--- src/rtl/io_pwr_pkg.sv ---
// io_pwr_pkg: state encoding, pad-control bundle and default timing for the IO power sequencer
package io_pwr_pkg;
  typedef enum logic [3:0] {
    OFF, WAIT_PG, DEBOUNCE, RET_REL, RX_EN, DRV_EN, ON, SHUT_DRV, SHUT_RX, FAULT
  } pwr_state_e;
  typedef struct packed {
    logic ret;
    logic rx_en;
    logic drv_en;
    logic ready;
    logic fault;
  } pad_ctrl_t;
  localparam int DEF_SYNC_STAGES = 2;
  localparam int DEF_DEB_CYCLES = 64;
  localparam int DEF_SETTLE_CYCLES = 16;
  localparam int DEF_TIMEOUT_CYCLES = 4096;
  localparam int DEF_CNT_W = 13;
  function automatic pad_ctrl_t decode(pwr_state_e s);
    pad_ctrl_t p;
    p.ret = s inside {OFF, WAIT_PG, DEBOUNCE, FAULT};
    p.rx_en = s inside {RX_EN, DRV_EN, ON, SHUT_DRV};
    p.drv_en = s inside {DRV_EN, ON};
    p.ready = s == ON;
    p.fault = s == FAULT;
    return p;
  endfunction
endpackage

--- src/rtl/io_pwr_seq_ctrl_if.sv ---
// io_pwr_seq_ctrl_if: PMU request/status and IO pad ring control nets of the power sequencer
interface io_pwr_seq_ctrl_if;
  logic pg_async;
  logic req_on;
  logic clr_fault;
  logic io_ret;
  logic io_rx_en;
  logic io_drv_en;
  logic io_ready;
  logic fault;
  logic [3:0] state_o;
  modport master (
    input pg_async, req_on, clr_fault,
    output io_ret, io_rx_en, io_drv_en, io_ready, fault, state_o
  );
  modport slave (
    output pg_async, req_on, clr_fault,
    input io_ret, io_rx_en, io_drv_en, io_ready, fault, state_o
  );
endinterface

--- src/rtl/io_pwr_sync.sv ---
// io_pwr_sync: multi-flop synchroniser with synchronous active-low reset
module io_pwr_sync #(
  parameter int STAGES = 2
) (
  input  logic clk,
  input  logic rst_n,
  input  logic d_i,
  output logic q_o
);
  logic [STAGES-1:0] sync_q;
  always_ff @(posedge clk)
    sync_q <= !rst_n ? '0 : {sync_q[STAGES-2:0], d_i};
  assign q_o = sync_q[STAGES-1];
endmodule

--- src/rtl/io_pwr_seq_ctrl.sv ---
// io_pwr_seq_ctrl: debounces IO power-good and sequences pad retention, receiver and driver enables
module io_pwr_seq_ctrl
  import io_pwr_pkg::*;
#(
  parameter int SYNC_STAGES = DEF_SYNC_STAGES,
  parameter int DEB_CYCLES = DEF_DEB_CYCLES,
  parameter int SETTLE_CYCLES = DEF_SETTLE_CYCLES,
  parameter int TIMEOUT_CYCLES = DEF_TIMEOUT_CYCLES,
  parameter int CNT_W = DEF_CNT_W
) (
  input logic clk,
  input logic rst_n,
  io_pwr_seq_ctrl_if.master pwr
);
  localparam logic [CNT_W-1:0] TMO_LD = CNT_W'(TIMEOUT_CYCLES - 1);
  localparam logic [CNT_W-1:0] DEB_LD = CNT_W'(DEB_CYCLES - 1);
  localparam logic [CNT_W-1:0] SET_LD = CNT_W'(SETTLE_CYCLES - 1);
  logic pg_s;
  logic expired;
  logic up;
  pwr_state_e state_q, state_d;
  logic [CNT_W-1:0] cnt_q, cnt_d;
  pad_ctrl_t pad_q, pad_d;
  io_pwr_sync #(.STAGES(SYNC_STAGES)) u_sync (
    .clk(clk),
    .rst_n(rst_n),
    .d_i(pwr.pg_async),
    .q_o(pg_s)
  );
  function automatic logic [CNT_W-1:0] reload(pwr_state_e s);
    return s == WAIT_PG ? TMO_LD :
           s == DEBOUNCE ? DEB_LD :
           s inside {RET_REL, RX_EN, DRV_EN, SHUT_DRV, SHUT_RX} ? SET_LD : '0;
  endfunction
  assign expired = cnt_q == '0;
  assign up = state_q inside {RET_REL, RX_EN, DRV_EN, ON, SHUT_DRV, SHUT_RX};
  always_comb begin
    state_d = state_q;
    if (up && !pg_s) state_d = FAULT;
    else
      case (state_q)
        OFF:      state_d = pwr.req_on ? WAIT_PG : OFF;
        WAIT_PG:  state_d = !pwr.req_on ? OFF : pg_s ? DEBOUNCE : expired ? FAULT : WAIT_PG;
        DEBOUNCE: state_d = !pg_s ? WAIT_PG : !pwr.req_on ? OFF : expired ? RET_REL : DEBOUNCE;
        RET_REL:  state_d = !pwr.req_on ? SHUT_DRV : expired ? RX_EN : RET_REL;
        RX_EN:    state_d = !pwr.req_on ? SHUT_DRV : expired ? DRV_EN : RX_EN;
        DRV_EN:   state_d = !pwr.req_on ? SHUT_DRV : expired ? ON : DRV_EN;
        ON:       state_d = pwr.req_on ? ON : SHUT_DRV;
        SHUT_DRV: state_d = expired ? SHUT_RX : SHUT_DRV;
        SHUT_RX:  state_d = expired ? OFF : SHUT_RX;
        FAULT:    state_d = pwr.clr_fault ? OFF : FAULT;
        default:  state_d = OFF;
      endcase
    // every state entry reloads; otherwise count down and park at zero
    cnt_d = state_d != state_q ? reload(state_d) : expired ? '0 : cnt_q - 1'b1;
    pad_d = decode(state_d);
  end
  always_ff @(posedge clk)
    if (!rst_n) begin
      state_q <= OFF;
      cnt_q <= '0;
      pad_q <= decode(OFF);
    end else begin
      state_q <= state_d;
      cnt_q <= cnt_d;
      pad_q <= pad_d;
    end
  assign pwr.io_ret = pad_q.ret;
  assign pwr.io_rx_en = pad_q.rx_en;
  assign pwr.io_drv_en = pad_q.drv_en;
  assign pwr.io_ready = pad_q.ready;
  assign pwr.fault = pad_q.fault;
  assign pwr.state_o = state_q;
endmodule

--- src/flat_wrapper.sv ---
// flat-port wrapper written by rule: the top's interface ports become plain ports
module io_pwr_seq_ctrl_flat import io_pwr_pkg::*;
#(
  parameter int SYNC_STAGES = DEF_SYNC_STAGES,
  parameter int DEB_CYCLES = DEF_DEB_CYCLES,
  parameter int SETTLE_CYCLES = DEF_SETTLE_CYCLES,
  parameter int TIMEOUT_CYCLES = DEF_TIMEOUT_CYCLES,
  parameter int CNT_W = DEF_CNT_W
)
  (clk, rst_n, pwr_pg_async, pwr_req_on, pwr_clr_fault, pwr_io_ret, pwr_io_rx_en, pwr_io_drv_en, pwr_io_ready, pwr_fault, pwr_state_o);
  io_pwr_seq_ctrl_if pwr_i ();
  input logic clk;
  input logic rst_n;
  input wire logic [$bits(pwr_i.pg_async)-1:0] pwr_pg_async;
  input wire logic [$bits(pwr_i.req_on)-1:0] pwr_req_on;
  input wire logic [$bits(pwr_i.clr_fault)-1:0] pwr_clr_fault;
  output wire logic [$bits(pwr_i.io_ret)-1:0] pwr_io_ret;
  output wire logic [$bits(pwr_i.io_rx_en)-1:0] pwr_io_rx_en;
  output wire logic [$bits(pwr_i.io_drv_en)-1:0] pwr_io_drv_en;
  output wire logic [$bits(pwr_i.io_ready)-1:0] pwr_io_ready;
  output wire logic [$bits(pwr_i.fault)-1:0] pwr_fault;
  output wire logic [$bits(pwr_i.state_o)-1:0] pwr_state_o;
  assign pwr_i.pg_async = pwr_pg_async;
  assign pwr_i.req_on = pwr_req_on;
  assign pwr_i.clr_fault = pwr_clr_fault;
  assign pwr_io_ret = pwr_i.io_ret;
  assign pwr_io_rx_en = pwr_i.io_rx_en;
  assign pwr_io_drv_en = pwr_i.io_drv_en;
  assign pwr_io_ready = pwr_i.io_ready;
  assign pwr_fault = pwr_i.fault;
  assign pwr_state_o = pwr_i.state_o;
  io_pwr_seq_ctrl #(.SYNC_STAGES(SYNC_STAGES), .DEB_CYCLES(DEB_CYCLES), .SETTLE_CYCLES(SETTLE_CYCLES), .TIMEOUT_CYCLES(TIMEOUT_CYCLES), .CNT_W(CNT_W)) u_core (.clk(clk), .rst_n(rst_n), .pwr(pwr_i));
endmodule
--- config.mk ---
export PLATFORM = ihp-sg13g2
export DESIGN_NAME = io_pwr_seq_ctrl_flat
export DESIGN_NICKNAME = d
export VERILOG_FILES = /design/src/rtl/io_pwr_pkg.sv /design/src/rtl/io_pwr_seq_ctrl_if.sv /design/src/rtl/io_pwr_sync.sv /design/src/rtl/io_pwr_seq_ctrl.sv /design/src/flat_wrapper.sv
export SDC_FILE = /design/constraint.sdc
export NUM_CORES = 1
export LEC_CHECK = 0
export ABC_CLOCK_PERIOD_IN_PS = 4500
export BUFFER_PORTS_ARGS = -buffer_cell sg13g2_buf_1
export CORE_UTILIZATION = 55
export DETAILED_ROUTE_END_ITERATION = 16
export PLACE_DENSITY = 0.84
export SLEW_MARGIN = 20
export SYNTH_ARGS = -nofsm -noshare
export SYNTH_HDL_FRONTEND = slang
export SYNTH_SLANG_ARGS = --single-unit
export TNS_END_PERCENT = 50
--- constraint.sdc ---
create_clock -name clk -period 4.5 [get_ports clk]
set_input_delay 0 -clock clk [delete_from_list [all_inputs] [get_ports clk]]
set_output_delay 0 -clock clk [all_outputs]
set_load 0.005 [all_outputs]
==> metrics.yaml, run 1 <==
status:
  status: "complete, no violations"
clock_network:
  root_buffer: "buf_4"
  numCtsBuffers: 5
  clk_path_buf_depth: 2
  cts.clk_slew.worst_paths_ns: 0.04
  clk_latency_ns: 0.18
  cts_resized: 0
  cts.sinks: 23
  cts_tree: "built"
  htree_num_levels: 2
final_layout:
  area_growth_pct: 11.7
  layout-drive-gt1-share_pct: 5.36
  layout_common_cells: "dfrbpq_1 (23), tiehi (23), buf_1 (22), nor2_1 (16), o21ai_1 (16)"
  stdcell_area_sq_mm: 0.00306
  fin_nets: 230
  antennaDiodeCount: 0
setup_path:
  critPathMaxFanout: 8
  r2r_end: "u_core.cnt_q[5]$_SDFF_PN0_"
  worstReg2RegStart: "u_core.cnt_q[0]$_SDFF_PN0_"
  start_kind: "register"
  cp-end-kind: "register"
  worst-setup-path-type: "register to register"
  reg2reg_slack_ns: 2.40
  worstPathArrival_ns: 2.17
  crit_slowest_cell: "a221oi_1"
  slowest_delay_ns: 0.36
  path_cells: "nor4_2, and2_1, buf_1, nand2_1, mux2_1, a221oi_1, nand2_2, a221oi_1, a21o_1"
  worst_ep_required_time_ns: 4.57
  reg2regPathDepth: 9
  crit_top_cell: "a221oi_1"
synthesis:
  syn_area_per_cell_sq_um: 15.2
  netlist_instances: 180
  seq_area_frac_synth_pct: 41.2
  yosysUniqueCellTypes: 35
  ys_ff_latch: 23
  synth_area_sq_mm: 0.00274
  ys_warn_count: 1
  synth_flop_cell: "dfrbpq_1"
timing:
  fin_setup_tns_ns: 0
  slew_headroom_pct: 84.5
  finalCritPeriodShare_pct: 46.6
  rsz0062_at_grt: "false"
  drv_fanout: 0
  max_freq_ghz: 0.477
  clock_skew_ns: 0.00370
  hold_violations: 0
  period_minus_slack_ns: 2.10
  tightest_slew_ns: 0.390
  slew_violations: 0
  setup_viol: 0
placement:
  postPlaceCellArea_sq_mm: 0.00296
  gp_congestion: 0.492
  dp.final_hpwl_um: 3800
  port_buffers: 13
floorplan:
  core_area_sq_mm: 0.00477
  die_y_um: 106
  row_count: 18
  die_area_sq_mm: 0.0111
  num_tap_cells: 0
  start_util_pct: 57.4
  die_w_um: 106
  io_pins: 14
min_path:
  hold_path_class: "input port to register"
  whs_endpoint: "u_core.u_sync.sync_q[1]$_SDFF_PN0_"
  hp-start: "rst_n"
  worstHoldPathCells: 2
global_route:
  grt_overflow: 0
  grt_pass1_wl_um: 8110
  track_usage_pct: 6.41
  grt_start_max_net_pins: 9
  grt_pass1_vias: 1363
  grt_antenna_before_repair: 0
power_and_ir_drop:
  share_seq_of_total_power_pct: 58.4
  power_frac_clock_pct: 13.9
  p_sw_w: 0.000162
  power.internal_w: 0.000449
  leakage_nw: 118
  powerDensity_mw_per_mm2: 200
  p_sw_share_pct: 26.5
  irDropWorstVdd_mv: 1.78
  power_frac_comb_pct: 27.7
drt:
  drt_pass1_iterations: 4
  dr.first_iter.drc_count: 136
  wl_um: 4780
  detail_route.wl_per_cell_um: 21.3
  vias_per_cell: 6.35
  ant_nets: 0
  dr_total_vias: 1423
  drc: 0
run:
  cap_violations: 0
sequential cells by signal, indices dropped and copies added (netlist names):
name	count
u_core.pwr.state_o	4
u_core.cnt_q	13
u_core.u_sync.sync_q	2
u_core.pwr.io_drv_en	1
u_core.pwr.io_ret	1
u_core.pwr.fault	1
u_core.pwr.io_ready	1
worst max-delay path: cells and delay by family (launching register included):
kind,cells,cell delay [ns]
and+or+nand+nor,4,0.68
buffers and inverters,1,0.17
AOI/OAI and AO/OA,3,0.73
muxes,1,0.18
DFF,1,0.22
cells by family (layout without fill, tap and decap cells):
logic type | after synthesis | count (layout) | synth area share (%)
AND/OR/NAND/NOR | 86 | 86 | 29.8
AO/OA/AOI/OAI | 46 | 46 | 18.0
flip-flops | 23 | 23 | 41.2
buffers and inverters | 13 | 35 | 4.64
XOR/XNOR | 9 | 9 | 4.77
multiplexers | 2 | 2 | 1.39
other | 1 | 23 | 0.265
per-stage QoR:
step	hold WS (ns)	power [W]	util (%)	std cells	worst slack, ns
2_1_floorplan	0.0865	0.000501	-	202	2.78
3_3_place_gp	0.150	0.000517	62.1	217	2.53
3_5_place_dp	0.165	0.000525	62.1	217	2.42
4_1_cts	0.0468	0.000611	64.1	224	2.40
5_1_grt	0.0582	0.000641	64.1	224	2.17
6_report	0.0446	0.000610	64.1	224	2.40
worst max path at each step:
stage	start	endpoint
after CTS	u_core.cnt_q[0]$_SDFF_PN0_	u_core.cnt_q[5]$_SDFF_PN0_
final	u_core.cnt_q[0]$_SDFF_PN0_	u_core.cnt_q[5]$_SDFF_PN0_
after floorplan	u_core.cnt_q[0]$_SDFF_PN0_	u_core.cnt_q[10]$_SDFF_PN0_
after detailed placement	u_core.cnt_q[0]$_SDFF_PN0_	u_core.cnt_q[5]$_SDFF_PN0_
after global routing	u_core.cnt_q[0]$_SDFF_PN0_	u_core.cnt_q[4]$_SDFF_PN0_
after global placement	u_core.cnt_q[0]$_SDFF_PN0_	u_core.cnt_q[10]$_SDFF_PN0_
final cells by class:
type                       instances  area (sq um)
timing repair buffer              23           176
clock buffer                       5          72.6
multi-input combinational        143          1480
inverter                           6          32.7
tie                               23           167
fill                             259          1710
sequential                        23          1130
clock inverter                     1          5.44
power by group through the flow:
stage	clock, W	combinational [W]	sequential [W]
5_1_grt	0.0000933	0.000189	0.000359
2_1_floorplan	0	0.000146	0.000355
3_3_place_gp	0	0.000160	0.000358
3_5_place_dp	0	0.000165	0.000360
6_report	0.0000848	0.000169	0.000357
4_1_cts	0.0000871	0.000168	0.000356
cell usage after synthesis, types with 2 or more instances:
cell / count / share of area [%]
nand2_1: 12 / 3.2
o21ai_1: 16 / 5.3
buf_8: 2 / 1.7
or3_1: 3 / 1.4
or4_1: 2 / 1.1
nand3_1: 8 / 2.7
xnor2_1: 6 / 3.2
nor3_1: 6 / 2.0
buf_1: 2 / 0.53
a221oi_1: 5 / 2.7
a21o_1: 10 / 4.6
xor2_1: 3 / 1.6
and2_1: 4 / 1.3
nor4_2: 2 / 1.6
dfrbpq_1: 23 / 41
nand4_1: 2 / 0.80
buf_2: 2 / 0.66
nor4_1: 3 / 1.2
a21oi_1: 11 / 3.6
nand2b_1: 7 / 2.3
nor2b_1: 9 / 3.0
and4_1: 2 / 1.1
nor2_1: 16 / 4.2
inv_1: 6 / 1.2
or2_1: 6 / 2.0
a22oi_1: 3 / 1.2
what timing repair did:
action,CTS,global route
hold buffers,1,0
hold endpoints to repair,1,0
setup buffers,0,0
metal layers:
layer | wire (um) | up-vias | track usage [%]
Metal1 | - | 723 | -
Metal4 | 339 | 0 | 0.531
Metal5 | 0 | - | 0
Metal2 | 2620 | 644 | 18.3
Metal3 | 1820 | 56 | 8.21
(Power assumes the default switching activity.)
==> run 2, diff against run 1 <==
--- a/config.mk
+++ b/config.mk
@@ -5,9 +5,9 @@
 export SDC_FILE = /design/constraint.sdc
 export NUM_CORES = 1
 export LEC_CHECK = 0
-export ABC_CLOCK_PERIOD_IN_PS = 4500
+export ABC_CLOCK_PERIOD_IN_PS = 1700
 export BUFFER_PORTS_ARGS = -buffer_cell sg13g2_buf_1
-export CORE_UTILIZATION = 55
+export CORE_UTILIZATION = 53
 export DETAILED_ROUTE_END_ITERATION = 16
 export PLACE_DENSITY = 0.84
 export SLEW_MARGIN = 20
==> constraint.sdc (replaced) <==
create_clock -name clk -period 1.7 [get_ports clk]
set_input_delay 0 -clock clk [delete_from_list [all_inputs] [get_ports clk]]
set_output_delay 0 -clock clk [all_outputs]
set_load 0.005 [all_outputs]
==> metrics.yaml, run 2 (synthesis results as in run 1) <==
setup_path:
  worstReg2RegStart: "u_core.cnt_q[10]$_SDFF_PN0_"
  critPathMaxFanout: 6  # -2
  worst_ep_required_time_ns: 1.77  # -2.80 ns
  slowest_delay_ns: 0.22  # -0.14 ns
  reg2regPathDepth: 12  # +3
  cp-end-kind: "register"
  start_kind: "register"
  reg2reg_slack_ns: -0.04  # -2.44 ns
  crit_slowest_cell: "or4_1"
  path_cells: "or4_1, buf_2, nor3_2, buf_2, nand3_1, a21oi_2, buf_1, nor2_1, mux2_2, a221oi_1, buf_2, a21o_1"
  crit_top_cell: "buf_2"
  r2r_end: "u_core.cnt_q[3]$_SDFF_PN0_"
  worst-setup-path-type: "register to register"
  worstPathArrival_ns: 1.81  # -0.36 ns
drt:
  dr_total_vias: 1578  # +11%
  vias_per_cell: 6.00  # -5.6%
  drt_pass1_iterations: 4  # unchanged
  detail_route.wl_per_cell_um: 19.9  # -6.6%
  ant_nets: 0  # unchanged
  wl_um: 5250  # +9.7%
  drc: 0  # unchanged
  dr.first_iter.drc_count: 235  # +73%
timing:
  final.setup.worst_slack_ns: -0.0363  # -2.44 ns
  tightest_slew_ns: 0.220  # -0.169 ns
  slew_headroom_pct: 91.2  # +6.7 points
  period_minus_slack_ns: 1.74  # -0.361 ns
  setup_viol: 5  # +5
  finalCritPeriodShare_pct: 102  # +56 points
  hold_violations: 0  # unchanged
  rsz0062_at_grt: "true"
  slew_violations: 0  # unchanged
  max_freq_ghz: 0.576  # +21%
  clock_skew_ns: 0.00694  # +0.00324 ns
  drv_fanout: 0  # unchanged
clock_network:
  root_buffer: "buf_4"
  clk_latency_ns: 0.19  # about the same
  numCtsBuffers: 5  # unchanged
  cts.clk_slew.worst_paths_ns: 0.05  # about the same
  clk_path_buf_depth: 2  # unchanged
  htree_num_levels: 2  # unchanged
  cts.sinks: 23  # unchanged
  cts_tree: "built"
power_and_ir_drop:
  leakage_nw: 106  # -10%
  powerDensity_mw_per_mm2: 510  # +160%
  p_total_w: 0.00174  # +190%
  irDropWorstVdd_mv: 8.03  # +350%
global_route:
  grt_antenna_before_repair: 0  # unchanged
  grt_pass1_wl_um: 8550  # +5.5%
  track_usage_pct: 6.68  # +0.26 points
  grt_pass1_vias: 1502  # +10%
  grt_start_max_net_pins: 9  # unchanged
  grt_overflow: 0  # unchanged
placement:
  dp.final_hpwl_um: 4020  # +5.8%
  place_ws_ns: -0.0519  # -2.47 ns
  port_buffers: 13  # unchanged
  dp.cells: 249  # +15%
  postPlaceCellArea_sq_mm: 0.00323  # +9.0%
  gp_congestion: 0.517  # +5.2%
floorplan:
  die_area_sq_mm: 0.0114  # +2.5%
  die_w_um: 107  # +1.3%
  start_util_pct: 56.3  # -1.2 points
  core_area_sq_mm: 0.00487  # +2.1%
  row_count: 18  # unchanged
  die_y_um: 107  # +1.3%
  io_pins: 14  # unchanged
  num_tap_cells: 0  # unchanged
run:
  cap_violations: 0  # unchanged
final_layout:
  largest_reg_flops: 13  # unchanged
  layout_common_cells: "buf_1 (49), tiehi (23), dfrbpq_1 (22), o21ai_1 (16), nor2_1 (15)"
  final_cells: 263  # +17%
  nFillCells: 247  # -4.6%
  area_growth_pct: 24.9
  top_register: "u_core.cnt_q"
  final_common_cell: "buf_1"
  antennaDiodeCount: 0  # unchanged
  stdcell_area_sq_mm: 0.00342  # +12%
  fin_nets: 269  # +17%
  layout-drive-gt1-share_pct: 12.9  # +7.6 points
  finalCoreUtilization_pct: 70.2  # +6.1 points
min_path:
  hp-start: "rst_n"
  whs_endpoint: "u_core.u_sync.sync_q[1]$_SDFF_PN0_"
  hold_path_class: "input port to register"
  worstHoldPathCells: 2  # unchanged
status:
  status: "finished with violations"
  violations: "negative setup slack"
run 2: changes by cell type in the layout (fill, tap and decap cells not counted), moves of 2 or more:
cell     before  now
and4_2        0    2
nand2_2       1    3
buf_2         0   10
nand2_1      12   10
and4_1        2    0
buf_1        22   49
run 2: how the worst max path moves through the flow:
stage                           startpoint                           to  slack, ns  depth (start not counted)
6_report       u_core.cnt_q[10]$_SDFF_PN0_   u_core.cnt_q[3]$_SDFF_PN0_      -0.04                         12
3_5_place_dp    u_core.cnt_q[3]$_SDFF_PN0_   u_core.cnt_q[3]$_SDFF_PN0_      -0.05                          9
3_3_place_gp    u_core.cnt_q[3]$_SDFF_PN0_   u_core.cnt_q[2]$_SDFF_PN0_      0.008                          9
5_1_grt        u_core.cnt_q[10]$_SDFF_PN0_   u_core.cnt_q[3]$_SDFF_PN0_      -0.15                         11
2_1_floorplan   u_core.cnt_q[0]$_SDFF_PN0_  u_core.cnt_q[10]$_SDFF_PN0_   0.000005                         10
4_1_cts        u_core.cnt_q[10]$_SDFF_PN0_   u_core.cnt_q[3]$_SDFF_PN0_     -0.002                         11
run 2: layer usage:
| metal | routed length, um | part of all wire [%] | up-vias | global-route usage [%] |
|---|---|---|---|---|
| Metal3 | 1980 | 38 | 67 | 9.09 |
| Metal4 | 305 | 5.8 | 2 | 0.128 |
| Metal1 | - | - | 800 | - |
| Metal5 | 6 | 0.11 | - | 0 |
| Metal2 | 2960 | 56 | 709 | 18.7 |
run 2: final cells by class:
| class | instances | area (sq um) | area share (%) |
|---|---|---|---|
| clock buffers | 5 | 72.6 | 2.12 |
| multi-input cells | 143 | 1510 | 44.2 |
| flip-flops and latches | 23 | 1130 | 33.0 |
| clock inverters | 1 | 5.44 | 0.159 |
| repair buffers | 62 | 501 | 14.6 |
| inverters | 6 | 32.7 | 0.955 |
| tie cells | 23 | 167 | 4.88 |
run 2: timing repair:
item	4_1_cts	5_1_grt
gates cloned	0	0
gates resized for setup	7	7
endpoints found under the setup margin	12	12
pin swaps	8	11
setup buffers	2	5
endpoints found under the hold margin	1	0
hold buffers	1	0
run 2: where the power goes:
part | total, W | internal [W] | switching (W)
combinational | 0.000588 | 0.000284 | 0.000304
clock | 0.000222 | 0.000110 | 0.000112
sequential | 0.000934 | 0.000880 | 0.0000542
total | 0.00174 | 0.00127 | 0.000471
run 2: worst max-delay path, delay by kind of cell (launching register included):
kind            cells  cell delay (ns)
simple gates        4             0.46
buf+inv             4             0.45
flops               1             0.18
compound gates      3             0.35
mux                 1             0.17
run 2: stage by stage:
step | hold slack [ns] | setup TNS (ns)
after global placement | 0.155 | 0
after detailed placement | 0.157 | -0.328
after CTS | 0.0505 | -0.00200
after floorplan | 0.0865 | 0
final | 0.0587 | -0.139
after global routing | 0.0672 | -1.29
==> run 3, diff against run 2 <==
--- a/config.mk
+++ b/config.mk
@@ -10,6 +10,7 @@
 export CORE_UTILIZATION = 53
 export DETAILED_ROUTE_END_ITERATION = 16
 export PLACE_DENSITY = 0.84
+export SKIP_LAST_GASP = 1
 export SLEW_MARGIN = 20
 export SYNTH_ARGS = -nofsm -noshare
 export SYNTH_HDL_FRONTEND = slang
==> metrics.yaml, run 3 (synthesis results as in run 1) <==
status:
  status: "finished with violations"
  violations: "negative setup slack"
power_and_ir_drop:
  power.internal_w: 0.00127  # about the same
  power_frac_comb_pct: 33.7  # about the same
  powerDensity_mw_per_mm2: 510  # about the same
  p_total_w: 0.00174  # about the same
  leakage_nw: 106  # unchanged
  irDropWorstVdd_mv: 8.03  # about the same
  power_frac_clock_pct: 12.7  # about the same
  p_sw_w: 0.000470  # -0.18%
  share_seq_of_total_power_pct: 53.6  # about the same
  p_sw_share_pct: 26.9  # -0.036 points
setup_path:
  crit_top_cell: "buf_2"
  crit_slowest_cell: "or4_1"
  critPathMaxFanout: 6  # unchanged
  reg2reg_slack_ns: -0.03  # about the same
  slowest_delay_ns: 0.22  # about the same
  cp-end-kind: "register"
  worst-setup-path-type: "register to register"
  worstReg2RegStart: "u_core.cnt_q[10]$_SDFF_PN0_"
  worstPathArrival_ns: 1.80  # about the same
  path_cells: "or4_1, buf_2, nor3_2, buf_2, nand3_1, a21oi_2, buf_1, nor2_1, mux2_2, a221oi_1, buf_2, a21o_1"
  crit_start: "u_core.cnt_q[10]$_SDFF_PN0_"
  start_kind: "register"
  worst_ep_required_time_ns: 1.77  # about the same
global_route:
  grt_pass1_wl_um: 8500  # -0.58%
  track_usage_pct: 6.64  # -0.037 points
  grt_antenna_before_repair: 0  # unchanged
  grt_start_max_net_pins: 9  # unchanged
  grt_overflow: 0  # unchanged
  grt_pass1_vias: 1502  # unchanged
final_layout:
  final_common_cell: "buf_1"
  fin_nets: 269  # unchanged
  layout_common_cells: "buf_1 (49), tiehi (23), dfrbpq_1 (22), o21ai_1 (16), nor2_1 (15)"
  final_cells: 263  # unchanged
  area_growth_pct: 24.9  # unchanged
  layout-drive-gt1-share_pct: 12.9  # unchanged
  largest_reg_flops: 13  # unchanged
  antennaDiodeCount: 0  # unchanged
  top_register: "u_core.cnt_q"
timing:
  max_freq_ghz: 0.579  # +0.50%
  slew_headroom_pct: 91.2  # about the same
  rsz0062_at_grt: "true"
  clock_skew_ns: 0.00707  # +0.000126 ns
  final.setup.worst_slack_ns: -0.0277  # +0.00855 ns
  slew_violations: 0  # unchanged
  setup_viol: 5  # unchanged
  finalCritPeriodShare_pct: 102  # -0.50 points
  tightest_slew_ns: 0.220  # +0.0000470 ns
  drv_fanout: 0  # unchanged
  period_minus_slack_ns: 1.73  # -0.00855 ns
  hold_violations: 0  # unchanged
drt:
  dr.first_iter.drc_count: 228  # -3.0%
  dr_total_vias: 1553  # -1.6%
  drt_pass1_iterations: 4  # unchanged
  wl_um: 5230  # -0.27%
  drc: 0  # unchanged
  vias_per_cell: 5.90  # -1.6%
  detail_route.wl_per_cell_um: 19.9  # -0.27%
  ant_nets: 0  # unchanged
placement:
  dp.cells: 249  # unchanged
  dp.final_hpwl_um: 4020  # unchanged
  port_buffers: 13  # unchanged
  gp_congestion: 0.517  # unchanged
  place_ws_ns: -0.0519  # unchanged
run:
  cap_violations: 0  # unchanged
clock_network:
  numCtsBuffers: 5  # unchanged
  cts_tree: "built"
  clk_latency_ns: 0.19  # about the same
  cts.sinks: 23  # unchanged
  htree_num_levels: 2  # unchanged
  cts.clk_slew.worst_paths_ns: 0.05  # about the same
  root_buffer: "buf_4"
  clk_path_buf_depth: 2  # unchanged
min_path:
  hold_path_class: "input port to register"
  hp-start: "rst_n"
floorplan:
  io_pins: 14  # unchanged
  die_area_sq_mm: 0.0114  # unchanged
  die_y_um: 107  # unchanged
  num_tap_cells: 0  # unchanged
  die_w_um: 107  # unchanged
  start_util_pct: 56.3  # unchanged
  row_count: 18  # unchanged
  core_area_sq_mm: 0.00487  # unchanged
-- run 3: stage by stage --
stage,instance area [sq um],TNS (ns),util [%],hold slack (ns)
4_1_cts,3350,-0.00310,68.9,0.0505
3_3_place_gp,3230,0,66.4,0.155
5_1_grt,3420,-1.29,70.2,0.0672
3_5_place_dp,3230,-0.328,66.4,0.157
2_1_floorplan,2900,0,-,0.0865
6_report,3420,-0.101,70.2,0.0583
-- run 3: what timing repair did --
item                                    in CTS  in global routing
setup buffers                                2                  5
resized for setup                            6                  8
endpoints found under the hold margin        1                  0
pin swaps                                    8                 11
hold buffers                                 1                  0
endpoints found under the setup margin      12                 12
-- run 3: worst max-delay path: cells and delay by family (launching register included) --
kind            cells  cell delay, ns
mux                 1            0.17
buf+inv             4            0.44
flops               1            0.18
compound gates      3            0.35
simple gates        4            0.46
-- run 3: metal layers --
metal / share of wire [%] / routed length [um] / vias up / GRT usage (%)
Metal4: 5.8 / 304 / 0 / 0.257
Metal2: 56 / 2950 / 694 / 18.5
Metal3: 38 / 1980 / 59 / 9.06
Metal5: 0 / 0 / - / 0
Metal1: - / - / 800 / -
-- run 3: path summary, 6_finish.rpt --
| path | endpoint | cells past startpoint |
|---|---|---|
| hold / removal | u_core.u_sync.sync_q[1]$_SDFF_PN0_ | 2 |
| setup reg to reg | u_core.cnt_q[3]$_SDFF_PN0_ | 12 |
| hold reg to reg | u_core.u_sync.sync_q[1]$_SDFF_PN0_ | 1 |
| setup / recovery | u_core.cnt_q[3]$_SDFF_PN0_ | 12 |
-- run 3: area by class of cell --
type | instances | area [sq um]
sequential | 23 | 1130
clock inverter | 1 | 5.44
fill | 247 | 1450
timing repair buffer | 62 | 501
tie | 23 | 167
inverter | 6 | 32.7
multi-input combinational | 143 | 1510
clock buffer | 5 | 72.6
-- run 3: power groups by stage --
stage | clock network (W) | registers, W | logic, W
after CTS | 0.000231 | 0.000934 | 0.000556
after global routing | 0.000248 | 0.000942 | 0.000654
after global placement | 0 | 0.000937 | 0.000515
after detailed placement | 0 | 0.000941 | 0.000531
final | 0.000222 | 0.000934 | 0.000587
after floorplan | 0 | 0.000940 | 0.000387
